<file path="src/rtl/switch_debouncer.sv">
`default_nettype none
// ============================================================================
// Module   : switch_debouncer
// Purpose  : Two-flop synchronizer plus per-bit consecutive-sample debounce
//            for the slide-switch bank, with one-cycle rise/fall/changed pulses.
// Revision : 1.0  initial release
// ============================================================================

module switch_debouncer #(
  parameter int WIDTH           = 11,
  parameter int DEBOUNCE_CYCLES = 1000000
) (
  input  logic             clk,
  input  logic             rst,
  input  logic [WIDTH-1:0] switches_raw,
  output logic [WIDTH-1:0] switches,
  output logic [WIDTH-1:0] rise,
  output logic [WIDTH-1:0] fall,
  output logic             changed
);

  // A single-cycle debounce still needs a one-bit counter, so the width floors at 1.
  localparam int CNT_W = (DEBOUNCE_CYCLES > 1) ? $clog2(DEBOUNCE_CYCLES) : 1;
  localparam logic [CNT_W-1:0] CNT_LAST = CNT_W'(DEBOUNCE_CYCLES - 1);
  localparam logic [CNT_W-1:0] CNT_ONE  = CNT_W'(1);

  logic [WIDTH-1:0] sync1;
  logic [WIDTH-1:0] sync2;
  logic [WIDTH-1:0] accept;

  always_ff @(posedge clk) begin
    if (rst) begin
      sync1 <= '0;
      sync2 <= '0;
    end else begin
      sync1 <= switches_raw;
      sync2 <= sync1;
    end
  end

  // Each bit is STABLE while its counter idles at zero and PENDING while the
  // synchronized level disagrees; any agreeing sample drops it back to STABLE.
  for (genvar i = 0; i < WIDTH; i++) begin : g_bit
    logic [CNT_W-1:0] cnt;

    assign accept[i] = (sync2[i] != switches[i]) && (cnt == CNT_LAST);

    always_ff @(posedge clk) begin
      if (rst) begin
        cnt <= '0;
      end else if ((sync2[i] == switches[i]) || accept[i]) begin
        cnt <= '0;
      end else begin
        cnt <= cnt + CNT_ONE;
      end
    end
  end

  always_ff @(posedge clk) begin
    if (rst) begin
      switches <= '0;
      rise     <= '0;
      fall     <= '0;
      changed  <= 1'b0;
    end else begin
      switches <= switches ^ accept;
      rise     <= accept & ~switches;
      fall     <= accept & switches;
      changed  <= |accept;
    end
  end

endmodule

`default_nettype wire

</file>
<file path="config.mk">
export PLATFORM = asap7
export DESIGN_NAME = switch_debouncer
export DESIGN_NICKNAME = d
export VERILOG_FILES = /design/src/rtl/switch_debouncer.sv
export SDC_FILE = /design/constraint.sdc
export NUM_CORES = 1
export LEC_CHECK = 0
export BUFFER_PORTS_ARGS = -buffer_cell BUFx3_ASAP7_75t_R
export CORE_UTILIZATION = 50
export CORNER = BC
export CTS_CLUSTER_SIZE = 40
export DETAILED_ROUTE_END_ITERATION = 10
export HOLD_SLACK_MARGIN = 2.0
export PLACE_DENSITY = 0.72
export SLEW_MARGIN = 20
export SYNTH_ARGS = -nofsm -noshare
export SYNTH_HDL_FRONTEND = slang
export SYNTH_SLANG_ARGS = --single-unit
</file>
<file path="constraint.sdc">
# times in ps, capacitances in fF
create_clock -name clk -period 640 [get_ports clk]
set_input_delay 0 -clock clk [delete_from_list [all_inputs] [get_ports clk]]
set_output_delay 0 -clock clk [all_outputs]
set_load 3 [all_outputs]
</file>
==> Word-level counts from Yosys, hierarchy flattened <==
Index checks and enable logic that the tools add are counted.
Widths: inputs -> output; s select.
{ "totals": {"register_bits": 276, "in_bits": 13, "out_inout_bits": 34, "word_cells": 99} }
{ "classes": {"addsub": 11, "n_bitwise": 4, "n_eq_ne": 33, "n_reduce_logical": 34} }
{ "ops": {"columns": ["operator", "n"], "rows": [
  ["$add 20x1->20 const B", 11],
  ["$eq 20x20->1 const B", 11],
  ["$and 11x11->11", 2],
  ["$reduce_or 2->1", 11],
  ["$eq 1x1->1", 11],
  ["$logic_and 1x1->1", 11],
  ["$logic_or 1x1->1", 11],
  ["$ne 1x1->1", 11],
  ["$not 11->11", 1],
  ["$reduce_or 11->1", 1],
  ["$xor 11x11->11", 1]
]} }

==> Logic depth before layout (Yosys ltp) <==
Gate-level depths: netlist of run 1.
{ "logic_depth": {"word_depth": 4, "ltp_mapped": 7, "mapped_depth_nobuf": 5} }

==> Worst setup path after synthesis of run 1 <==
OpenSTA, ideal clock, no wires.
{ "synth_timing": {"path_type": "reg2reg", "from": "reg g_bit[5].cnt[0]", "to": "reg g_bit[5].cnt[16]", "period_less_slack_ps": 240.0, "stages_incl_launch_ff": 8, "path_slack_ps": 400.0, "required_ps": 625.1, "setup_time_ps": 14.9, "n_path_buf": 2, "arrival_ps": 225.1, "cell_sequence": "DFFHQNx1 > OR5x1 > BUFx6f > OR5x1 > BUFx3 > OR5x1 > XOR2x2 > AND2x4"} }
{ "synth_between": {"elab_chain_len": 4, "word_cells_on_any_way": 5, "cone_classes": "1 x add/sub; 1 x eq/ne; 3 x reduce/logical"} }
{ "synth_rtl": {"columns": ["element", "line_no", "source"], "rows": [
  ["from (decl)", "44", "logic [CNT_W-1:0] cnt;"],
  ["from (signal assigned)", "54", "cnt <= cnt + CNT_ONE;"],
  ["branches (longest 4 deep; another with $add 20x1->20)", null, null]
]} }
Several ways; the timed one is not identified.
A chain may end at the register's enable or synchronous reset.

==> Final worst setup path of run 1 <==
{ "layout_timing": {"from": "in rst", "to": "reg g_bit[10].cnt[12]"} }
{ "layout_between": {"elab_chain_len": 1} }
{ "layout_rtl": {"columns": ["element", "line_no", "source"], "rows": [
  ["from (decl)", "14", "input logic rst,"],
  ["$reduce_or 2->1 (no line)", null, null],
  ["to (signal assigned)", "54", null],
  ["to (decl)", "44", null]
]} }
No other way between the ends.

==> run metrics, run 1 <==
status finished, final reports clean; simple-gate share of the synthesized area 38.4%; top cells by area, synth DFFHQNx1 (47%), AND3x1 (9.7%), NAND2x1 (7.3%); pre-CTS setup slack 379 ps; Final Net Count 1343; synth warn 1; ys flop type DFFHQNx1; Placement Cell Area 174 um2; crit path setup slack, layout 387 ps; Reg2Reg Setup Slack 390 ps; post-synth top area share 47.5%; floorplan core area 332 um2; Max Clock Skew 5.70 ps; synthesized-area fraction occupied by adder cells 0%; # IOs 47; post-synth net total 1236; #FFs+latches synth 276; Final Hold Fails 0; crit path from rst; # H-tree levels 1; Worst Setup End Kind register; largest family of logic cells by synthesized area simple AND/OR/NAND/NOR gates; synth unique cells 33; synth-to-layout area growth 10.5%; Avg Vias per Cell 7.01; DRC viols 0; Routed M4 length 153 um; share of the yosys chip area belonging to registers 47.5%; setup bufs post-CTS 0; setup TNS 0 ps; Initial Util 51.0%; hold path start rst; Final Instance Area 187 um2; Final Setup Violations 0; fin. max-slew vios 0; TritonCTS Buffers 30; drt wl/cell 1.71 um; max_cap viols 0; P_leak 115 nW; row count 67; most common cell after layout, fill and taps aside DFFHQNx1; Pwr Total 1.21 mW; reg2reg path depth 5; Mapped Avg Cell Area 0.139 um2; CTS clk-pin slew, worst paths 13 ps; Worst IR Drop VDD 2.15 mV; number of global-route vias before repair 9680; M2 wire length 1120 um; hold slack 5.89 ps; die area 417 um2; Die X 20.4 um; # hold bufs at CTS 73; FFs w/ async S/R, synth 0%; hold endpoint sync2[5]; ANT nets after route 0; launching point of the worst reg2reg path g_bit[5].cnt[0]; Root Driver BUFx4; placed instance count 1358; post-route minimum period 253 ps; total grt overflow 0; Finished Core Util 56.4%; Worst-Skew Late Latency 76 ps; post-synthesis compound-gate area fraction 4.13%; share of the clock period used by the worst path 39.5%; final weighted congestion in routability-driven placement 0.533; n_diodes 0; Worst Hold Class in -> reg; Sink Count 276; Non-Filler Instances 1487; all-layer global routing usage 7.38%; detailed-placement wirelength estimate 1730 um; share of layout cells above drive strength 1 28.8%; CP Data Arrival Time 322 ps; largest net degree at the start of global routing 37; CTS Buffer Depth 3; Max Fanout on Critical Path 36; RSZ-0062 raised after global routing false; Mapped Cells 1223; area leader, netlist DFFHQNx1; TritonCTS clock tree done; cell area after synthesis 169 um2; 1st-iter DRT viols 289; Power Density 6470 nW/um2; Critical Path Source Type input port; Slew @ Worst Pin 106 ps; final wirelength 2540 um; Slew HR 66.8%; input/output buffers 46; worst r2r dst g_bit[5].cnt[16]; first drt pass iteration count 4; routed vias 10.4k; Setup CP Type in -> reg; WP data required 710 ps; leading cell types in the layout, fill and taps excluded DFFHQNx1 (276), AND3x1 (188), NAND2x1 (141); f_max 3960 MHz; WL M3 1190 um; first-pass GRT wire length 4260 um; xor and xnor fraction of the mapped netlist area 5.77%; Hold Path Depth 7; die height 20.4 um; CTS resizes 0
## logic make-up after synthesis
| kind of cell | after synthesis |
|---|---|
| AND/OR/NAND/NOR | 703 |
| buffers and inverters | 125 |
| flip-flops | 276 |
| XOR/XNOR | 61 |
| AO/OA/AOI/OAI | 58 |
## worst max-delay path by stage
stage and end:
3_3_place_gp g_bit[10].cnt[12], 3_5_place_dp g_bit[10].cnt[12], 2_1_floorplan g_bit[5].cnt[16], 6_report g_bit[10].cnt[12]
5_1_grt g_bit[6].cnt[18], 4_1_cts g_bit[7].cnt[18]
## area by class of cell
type / count / area, um2
clock buffers: 53 / 7.81
clock inverters: 2 / 0.146
well taps: 134 / 3.91
flip-flops and latches: 276 / 80.5
fillers: 1595 / 145
multi-input cells: 822 / 81.9
inverters: 79 / 3.46
repair buffers: 121 / 9.51
## cells in the mapped netlist, types with 9 or more instances
| library cell | count |
|---|---|
| DFFHQNx1 | 276 |
| AND3x1 | 188 |
| NAND2x1 | 141 |
| INVx1 | 79 |
| AND2x2 | 73 |
| OR3x1 | 71 |
| OR2x2 | 54 |
| OAI21x1 | 41 |
| OR4x1 | 38 |
| XOR2x2 | 38 |
| BUFx2 | 37 |
| NOR2x1 | 36 |
| OR5x1 | 36 |
| AND4x1 | 32 |
| XNOR2x2 | 23 |
| AND5x1 | 11 |
| NOR3x1 | 10 |
| OA211x2 | 9 |
## report_power, final
part | total [mW] | leakage [nW] | switching (mW) | internal, mW
Sequential | 0.656 | 45.5 | 0.00244 | 0.653
Combinational | 0.0271 | 63.1 | 0.0122 | 0.0148
Clock | 0.529 | 6.62 | 0.228 | 0.300
Total | 1.21 | 115 | 0.243 | 0.969
## critical path: stages
cell and delay (ps):
BUFx2 10, BUFx2 12, BUFx2 12, BUFx3 11, BUFx2 12, BUFx2 33
INVx1 51, BUFx3 49, NAND2x1 22, NOR2x1 44, OA211x2 51
## layer usage
metal | share of wire (%) | GRT usage (%)
M7 | 0 | 0
M6 | 0 | 0
M5 | 3.0 | 1.68
M4 | 6.0 | 1.96
M3 | 47 | 14.5
M2 | 44 | 17.9
## state kept, by name (all words and copies together), names as in the netlist
signal and flops:
fall 11, rise 11, changed 1, sync1 11
switches 11, g_bit.cnt 220, sync2 11
(Power assumes the default switching activity.)
==> run 2, diff against run 1 <==
Settings changed: ABC_AREA set to 1.
Clock period 640 ps to 255 ps, I/O delays scaled along.
==> run 2 against run 1 <==
Effect of this change: clock power rose to 2.6 times the previous value; non-clock buffer count rose by 4; largest cell class unchanged; largest power group unchanged; final cell count rose by 27%; critical endpoint is now g_bit[6].cnt[13].
==> run metrics, run 2 <==
status finished, final reports clean (unchanged); WL M3 1380 um (was 1190 um); Non-Filler Instances 1889 (was 1487); placed instance count 1762 (was 1358); max_cap viols 0 (unchanged); CTS clk-pin slew, worst paths 13 ps (about the same); top cells by count, synth DFFHQNx1 (276), INVx1 (256), NOR2x1 (232) (was DFFHQNx1 (276), AND3x1 (188), NAND2x1 (141)); share of the yosys chip area belonging to registers 40.3% (was 47.5%); leading cell types in the layout, fill and taps excluded DFFHQNx1 (276), INVx1 (256), NOR2x1 (232) (was DFFHQNx1 (276), AND3x1 (188), NAND2x1 (141)); #FFs+latches synth 276 (unchanged); Final Net Count 1737 (was 1343); synth unique cells 34 (was 33); critical path's slowest cell DFFHQNx1 (was INVx1); Worst-Skew Late Latency 71 ps (was 76 ps); combinational power share 2.6% (was 2.2%); Avg Vias per Cell 6.31 (was 7.01); CTS Buffer Depth 3 (unchanged); Reg with most FFs g_bit.cnt (unchanged); synth warn 1 (unchanged); TritonCTS Buffers 34 (was 30); Routed M4 length 157 um (was 153 um); top sig layer M5 (unchanged); CP Cell Sequence NOR2x1, NAND2x1, NOR2x1, NAND2x1, NOR2x2, NOR3x2, INVx1, NOR3x1 (was BUFx2, BUFx2, BUFx2, BUFx3, BUFx2, BUFx2, INVx1, BUFx3, NAND2x1, NOR2x1, OA211x2); Setup CP Type reg -> reg (was in -> reg); sequential power share 52.7% (was 54.1%); Largest register FFs 220 (unchanged); WP data required 314 ps (was 710 ps); drt wl/cell 1.52 um (was 1.71 um); Critical Path Source Type register (was input port); Final Hold Fails 0 (unchanged); post-synth top area share 40.3% (was 47.5%); P_leak 133 nW (was 115 nW); floorplan core area 393 um2 (was 332 um2); Mapped Cells 1579 (was 1223); Pwr Total 3.13 mW (was 1.21 mW); first drt pass iteration count 4 (unchanged); Slew @ Worst Pin 102 ps (was 106 ps); post-synth net total 1592 (was 1236); Root Driver BUFx4 (unchanged); top cells by area, synth DFFHQNx1 (40%), NOR2x1 (10%), NAND2x1 (9.1%) (was DFFHQNx1 (47%), AND3x1 (9.7%), NAND2x1 (7.3%)); # H-tree levels 2 (was 1); xor and xnor fraction of the mapped netlist area 5.14% (was 5.77%); area leader, netlist DFFHQNx1 (unchanged); delay-heaviest family, CP simple AND/OR/NAND/NOR gates (was buffers and inverters); Worst IR Drop VDD 8.79 mV (was 2.15 mV); Worst Hold Class in -> reg (unchanged); hold slack 10.5 ps (was 5.89 ps); Max Clock Skew 4.81 ps (was 5.70 ps); setup bufs post-CTS 0 (unchanged); synthesized-area fraction occupied by adder cells 0% (unchanged); f_max 4670 MHz; number of global-route vias before repair 11.5k (was 9680); RSZ-0062 raised after global routing false (unchanged); slowest stage delay, CP 44 ps (was 51 ps); row count 73 (was 67); M2 wire length 1240 um (was 1120 um); ys flop type DFFHQNx1 (unchanged); Mapped Avg Cell Area 0.127 um2 (was 0.139 um2); Sw Share 20.1% (was 20.0%); DRC viols 0 (unchanged); n_diodes 0 (unchanged); share of layout cells above drive strength 1 23.6% (was 28.8%); CTS resizes 0 (unchanged); internal power 2.50 mW (was 969 uW); # hold bufs at CTS 72 (was 73); Final Setup Violations 0 (unchanged); post-synthesis compound-gate area fraction 5.81% (was 4.13%); die area 484 um2 (was 417 um2); input/output buffers 46 (unchanged); final weighted congestion in routability-driven placement 0.539 (was 0.533); ANT nets after route 0 (unchanged); most frequent cell after synthesis DFFHQNx1 (unchanged); Worst Path Buf+Inv 1 (was 8); detailed-placement wirelength estimate 2090 um (was 1730 um); Max Fanout on Critical Path 18 (was 36); Die X 22.0 um (was 20.4 um); share of the clock period used by the worst path 84.0%; clock share of power 44.7% (was 43.6%); die height 22.0 um (was 20.4 um); Power Density 14200 nW/um2 (was 6470 nW/um2); 1st-iter DRT viols 242 (was 289); post-route minimum period 214 ps; Slew HR 68.0% (was 66.8%); first-pass GRT wire length 4920 um (was 4260 um); final wirelength 2860 um (was 2540 um); switching pwr 627 uW (was 243 uW); CP Data Arrival Time 273 ps (was 322 ps); most common cell after layout, fill and taps aside DFFHQNx1 (unchanged); simple-gate share of the synthesized area 42.1% (was 38.4%); largest net degree at the start of global routing 23 (was 37); all-layer global routing usage 7.40% (was 7.38%); total grt overflow 0 (unchanged); Sink Count 276 (unchanged); routed vias 11.9k (was 10.4k); fin. max-slew vios 0 (unchanged); TritonCTS clock tree done (unchanged); Worst Setup End Kind register (unchanged); # IOs 47 (unchanged); setup TNS 0 ps (unchanged); synth-to-layout area growth 10.5% (about the same); cell area after synthesis 200 um2 (was 169 um2); Initial Util 50.9% (was 51.0%); largest family of logic cells by synthesized area simple AND/OR/NAND/NOR gates (unchanged); FFs w/ async S/R, synth 0% (unchanged)
## run 2: cell count changes after synthesis, sizes merged, moves of 42 or more
cell,before,now
NOR2,36,248
INV,79,265
NAND2,141,220
OR3,73,6
NAND3,0,50
OR2,55,13
## run 2: per-layer routing
layer  global-route usage (%)  up-vias
M1                          -     5194
M2                       17.1     6346
M3                       15.0      297
M4                       2.05       75
M5                       1.87        0
M6                          0        0
M7                          0        -
## run 2: worst reg2reg max path, stage delays in order, from the launching register on
cell and delay [ps]:
DFFHQNx1 44, NOR2x1 16, NAND2x1 19, NOR2x1 17, NAND2x1 20, NOR2x2 16, NOR3x2 30, INVx1 28
NOR3x1 11
## run 2: per-stage QoR
stage	worst slack, ps	util [%]	cell area [um2]
after floorplan	53.3	-	200
after global placement	43.2	52.7	207
after detailed placement	39.8	52.7	207
after CTS	40.4	56.2	221
after global routing	29.0	56.2	221
final	40.9	56.2	221
## run 2: worst paths after layout
kind,start,to,slack [ps],cells past startpoint
max reg2reg,g_bit[6].cnt[0],g_bit[6].cnt[13],41,8
min,rst,sync2[2],11,7
max,g_bit[6].cnt[0],g_bit[6].cnt[13],41,8
min reg2reg,sync1[2],sync2[2],30,1
## run 2: area by class of cell
class                   instances  area (um2)
fillers                      2004         172
clock inverters                 1      0.0729
multi-input cells            1022         106
clock buffers                  54        8.34
well taps                     146        4.26
inverters                     265        11.8
repair buffers                125        9.94
flip-flops and latches        276        80.5
## run 2: power groups by stage
stage          logic [mW]  clock network, mW  registers (mW)
3_5_place_dp       0.0588                  0            1.70
6_report           0.0821               1.40            1.65
2_1_floorplan      0.0493                  0            1.70
4_1_cts            0.0821               1.42            1.65
3_3_place_gp       0.0585                  0            1.70
5_1_grt            0.0862               1.47            1.65
## run 2: kinds of logic (layout without fill, tap and decap cells)
family                 count (synthesis)  count (layout)
AND/OR/NAND/NOR                      851             851
buffers and inverters                281             445
AO/OA/AOI/OAI                        107             107
flip-flops                           276             276
XOR/XNOR                              64              64
==> run 3, diff against run 2 <==
Clock period 255 ps to 200 ps, I/O delays scaled along.
==> run 3 against run 2 <==
Effect of this change: hold slack got worse by 0.26 ps; critical path type unchanged; setup slack lost 34 ps; sequential share of layout area shrank 1.5 points; largest power group unchanged; register-to-register slack got worse by 34 ps; clock skew up 0.35 ps; power grew 28%; first-iteration DRC count is 18% lower; via count rose by 3.3%.
==> run metrics, run 3 (same netlist as run 2, synthesis figures left out) <==
critical path's slowest cell DFFHQNx1 (unchanged); Worst Setup End Kind register (unchanged); combinational power share 2.9% (was 2.6%); most common cell after layout, fill and taps aside DFFHQNx1 (unchanged); hold slack 10.3 ps (was 10.5 ps); CTS clk-pin slew, worst paths 12 ps (was 13 ps); Slew @ Worst Pin 90.5 ps (was 102 ps); CTS Buffer Depth 3 (unchanged); Worst IR Drop VDD 6.93 mV (was 8.79 mV); Die X 22.0 um (unchanged); Largest register FFs 220 (unchanged); routed vias 12.3k (was 11.9k); # H-tree levels 2 (unchanged); Sw Share 20.2% (was 20.1%); first drt pass iteration count 3 (was 4); post-route minimum period 193 ps (was 214 ps); total grt overflow 0 (unchanged); DRC viols 0 (unchanged); Power Density 17400 nW/um2 (was 14200 nW/um2); TritonCTS Buffers 34 (unchanged); share of the clock period used by the worst path 96.5% (was 84.0%); 1st-iter DRT viols 198 (was 242); Sink Count 276 (unchanged); Setup CP Type reg -> reg (unchanged); max_cap viols 0 (unchanged); CP Cell Sequence NOR3x1, NAND2x2, INVx1, NAND2x1, NOR2x2, NOR3x2, BUFx3, AND3x1 (was NOR2x1, NAND2x1, NOR2x1, NAND2x1, NOR2x2, NOR3x2, INVx1, NOR3x1); f_max 5180 MHz (was 4670 MHz); WP data required 261 ps (was 314 ps); # IOs 47 (unchanged); input/output buffers 46 (unchanged); Final Net Count 1838 (was 1737); Critical Path Source Type register (unchanged); status finished, final reports clean (unchanged); share of layout cells above drive strength 1 28.2% (was 23.6%); Max Clock Skew 5.16 ps (was 4.81 ps); Worst-Skew Late Latency 72 ps (was 71 ps); Avg Vias per Cell 6.17 (was 6.31); clock share of power 44.7% (about the same); Max Fanout on Critical Path 12 (was 18); CP Data Arrival Time 254 ps (was 273 ps); detailed-placement wirelength estimate 2200 um (was 2090 um); P_leak 148 nW (was 133 nW); Routed M4 length 148 um (was 157 um); Worst Hold Class in -> reg (unchanged); first-pass GRT wire length 5070 um (was 4920 um); Final Setup Violations 0 (unchanged); leading cell types in the layout, fill and taps excluded DFFHQNx1 (274), INVx1 (256), NOR2x1 (232) (was DFFHQNx1 (276), INVx1 (256), NOR2x1 (232)); # fillers 2033 (was 2004); all-layer global routing usage 7.63% (was 7.40%); n_diodes 0 (unchanged); Root Driver BUFx4 (unchanged); M2 wire length 1260 um (was 1240 um); delay-heaviest family, CP simple AND/OR/NAND/NOR gates (unchanged); Final Hold Fails 0 (unchanged); sequential power share 52.4% (was 52.7%); die area 484 um2 (unchanged); drt wl/cell 1.48 um (was 1.52 um); WL M3 1440 um (was 1380 um); pre-CTS setup slack -0.898 ps (was 39.8 ps); final wirelength 2950 um (was 2860 um); TritonCTS clock tree done (unchanged); die height 22.0 um (unchanged); floorplan core area 393 um2 (unchanged); RSZ-0062 raised after global routing false (unchanged); number of global-route vias before repair 12.0k (was 11.5k); largest net degree at the start of global routing 19 (was 23); ANT nets after route 0 (unchanged); switching pwr 808 uW (was 627 uW); Reg with most FFs g_bit.cnt (unchanged); final weighted congestion in routability-driven placement 0.558 (was 0.539); crit path setup slack, layout 7.03 ps (was 40.9 ps); fin. max-slew vios 0 (unchanged); Initial Util 50.9% (unchanged); Placement Cell Area 216 um2 (was 207 um2); synth-to-layout area growth 15.4% (was 10.5%); Final Instance Area 231 um2 (was 221 um2); Worst Path Buf+Inv 2 (was 1); slowest stage delay, CP 46 ps (was 44 ps); Slew HR 71.7% (was 68.0%); internal power 3.20 mW (was 2.50 mW); row count 73 (unchanged)
==> run 3: timing repair <==
action / CTS / global route
hold buffers: 73 / 0
endpoints found under the hold margin: 63 / 0
gates resized for setup: 0 / 3
setup endpoints to repair: 2 / 8
setup buffers: 3 / 3
pin swaps: 1 / 5
==> run 3: routing by layer <==
layer | part of all wire (%) | global-route usage, %
M7 | 0 | 0
M6 | 0 | 0
M5 | 3.5 | 2.26
M4 | 5.0 | 1.71
M3 | 49 | 15.7
M2 | 43 | 17.5
==> run 3: power by group through the flow <==
stage,Clock [mW],Combinational (mW),Sequential (mW)
after floorplan,0,0.0627,2.16
after global placement,0,0.0853,2.16
after detailed placement,0,0.0858,2.16
after CTS,1.82,0.118,2.10
after global routing,1.89,0.124,2.10
final,1.79,0.118,2.10
==> run 3: path summary, 6_finish.rpt <==
path	from	end	slack, ps	cells past startpoint
min reg2reg	sync1[5]	sync2[5]	32	1
max	g_bit[10].cnt[2]	g_bit[10].cnt[6]	7	8
min	rst	switches[8]	10	8
max reg2reg	g_bit[10].cnt[2]	g_bit[10].cnt[6]	7	8
==> run 3: layout make-up <==
type	instances	area, um2	share of cell area (%)
Multi-Input combinational cell	1022	106	46.0
Sequential cell	276	80.5	34.9
Timing Repair Buffer	226	19.2	8.34
Inverter	265	11.8	5.10
Clock buffer	59	8.60	3.73
Tap cell	146	4.26	1.85
Clock inverter	1	0.0729	0.0316
==> run 3: worst register-to-register path, stage by stage (launching register included) <==
cell      delay, ps
DFFHQNx1         46
NOR3x1           21
NAND2x2          19
INVx1            11
NAND2x1          15
NOR2x2           14
NOR3x2           11
BUFx3            23
AND3x1           24
==> run 3: metrics by stage <==
stage | power (mW) | TNS, ps | util [%] | cells
2_1_floorplan | 2.23 | 0 | - | 1579
3_3_place_gp | 2.25 | 0 | 54.9 | 1856
3_5_place_dp | 2.25 | -1.31 | 54.9 | 1856
4_1_cts | 4.04 | 0 | 58.6 | 1992
5_1_grt | 4.11 | 0 | 58.7 | 1995
6_report | 4.01 | 0 | 58.7 | 1995
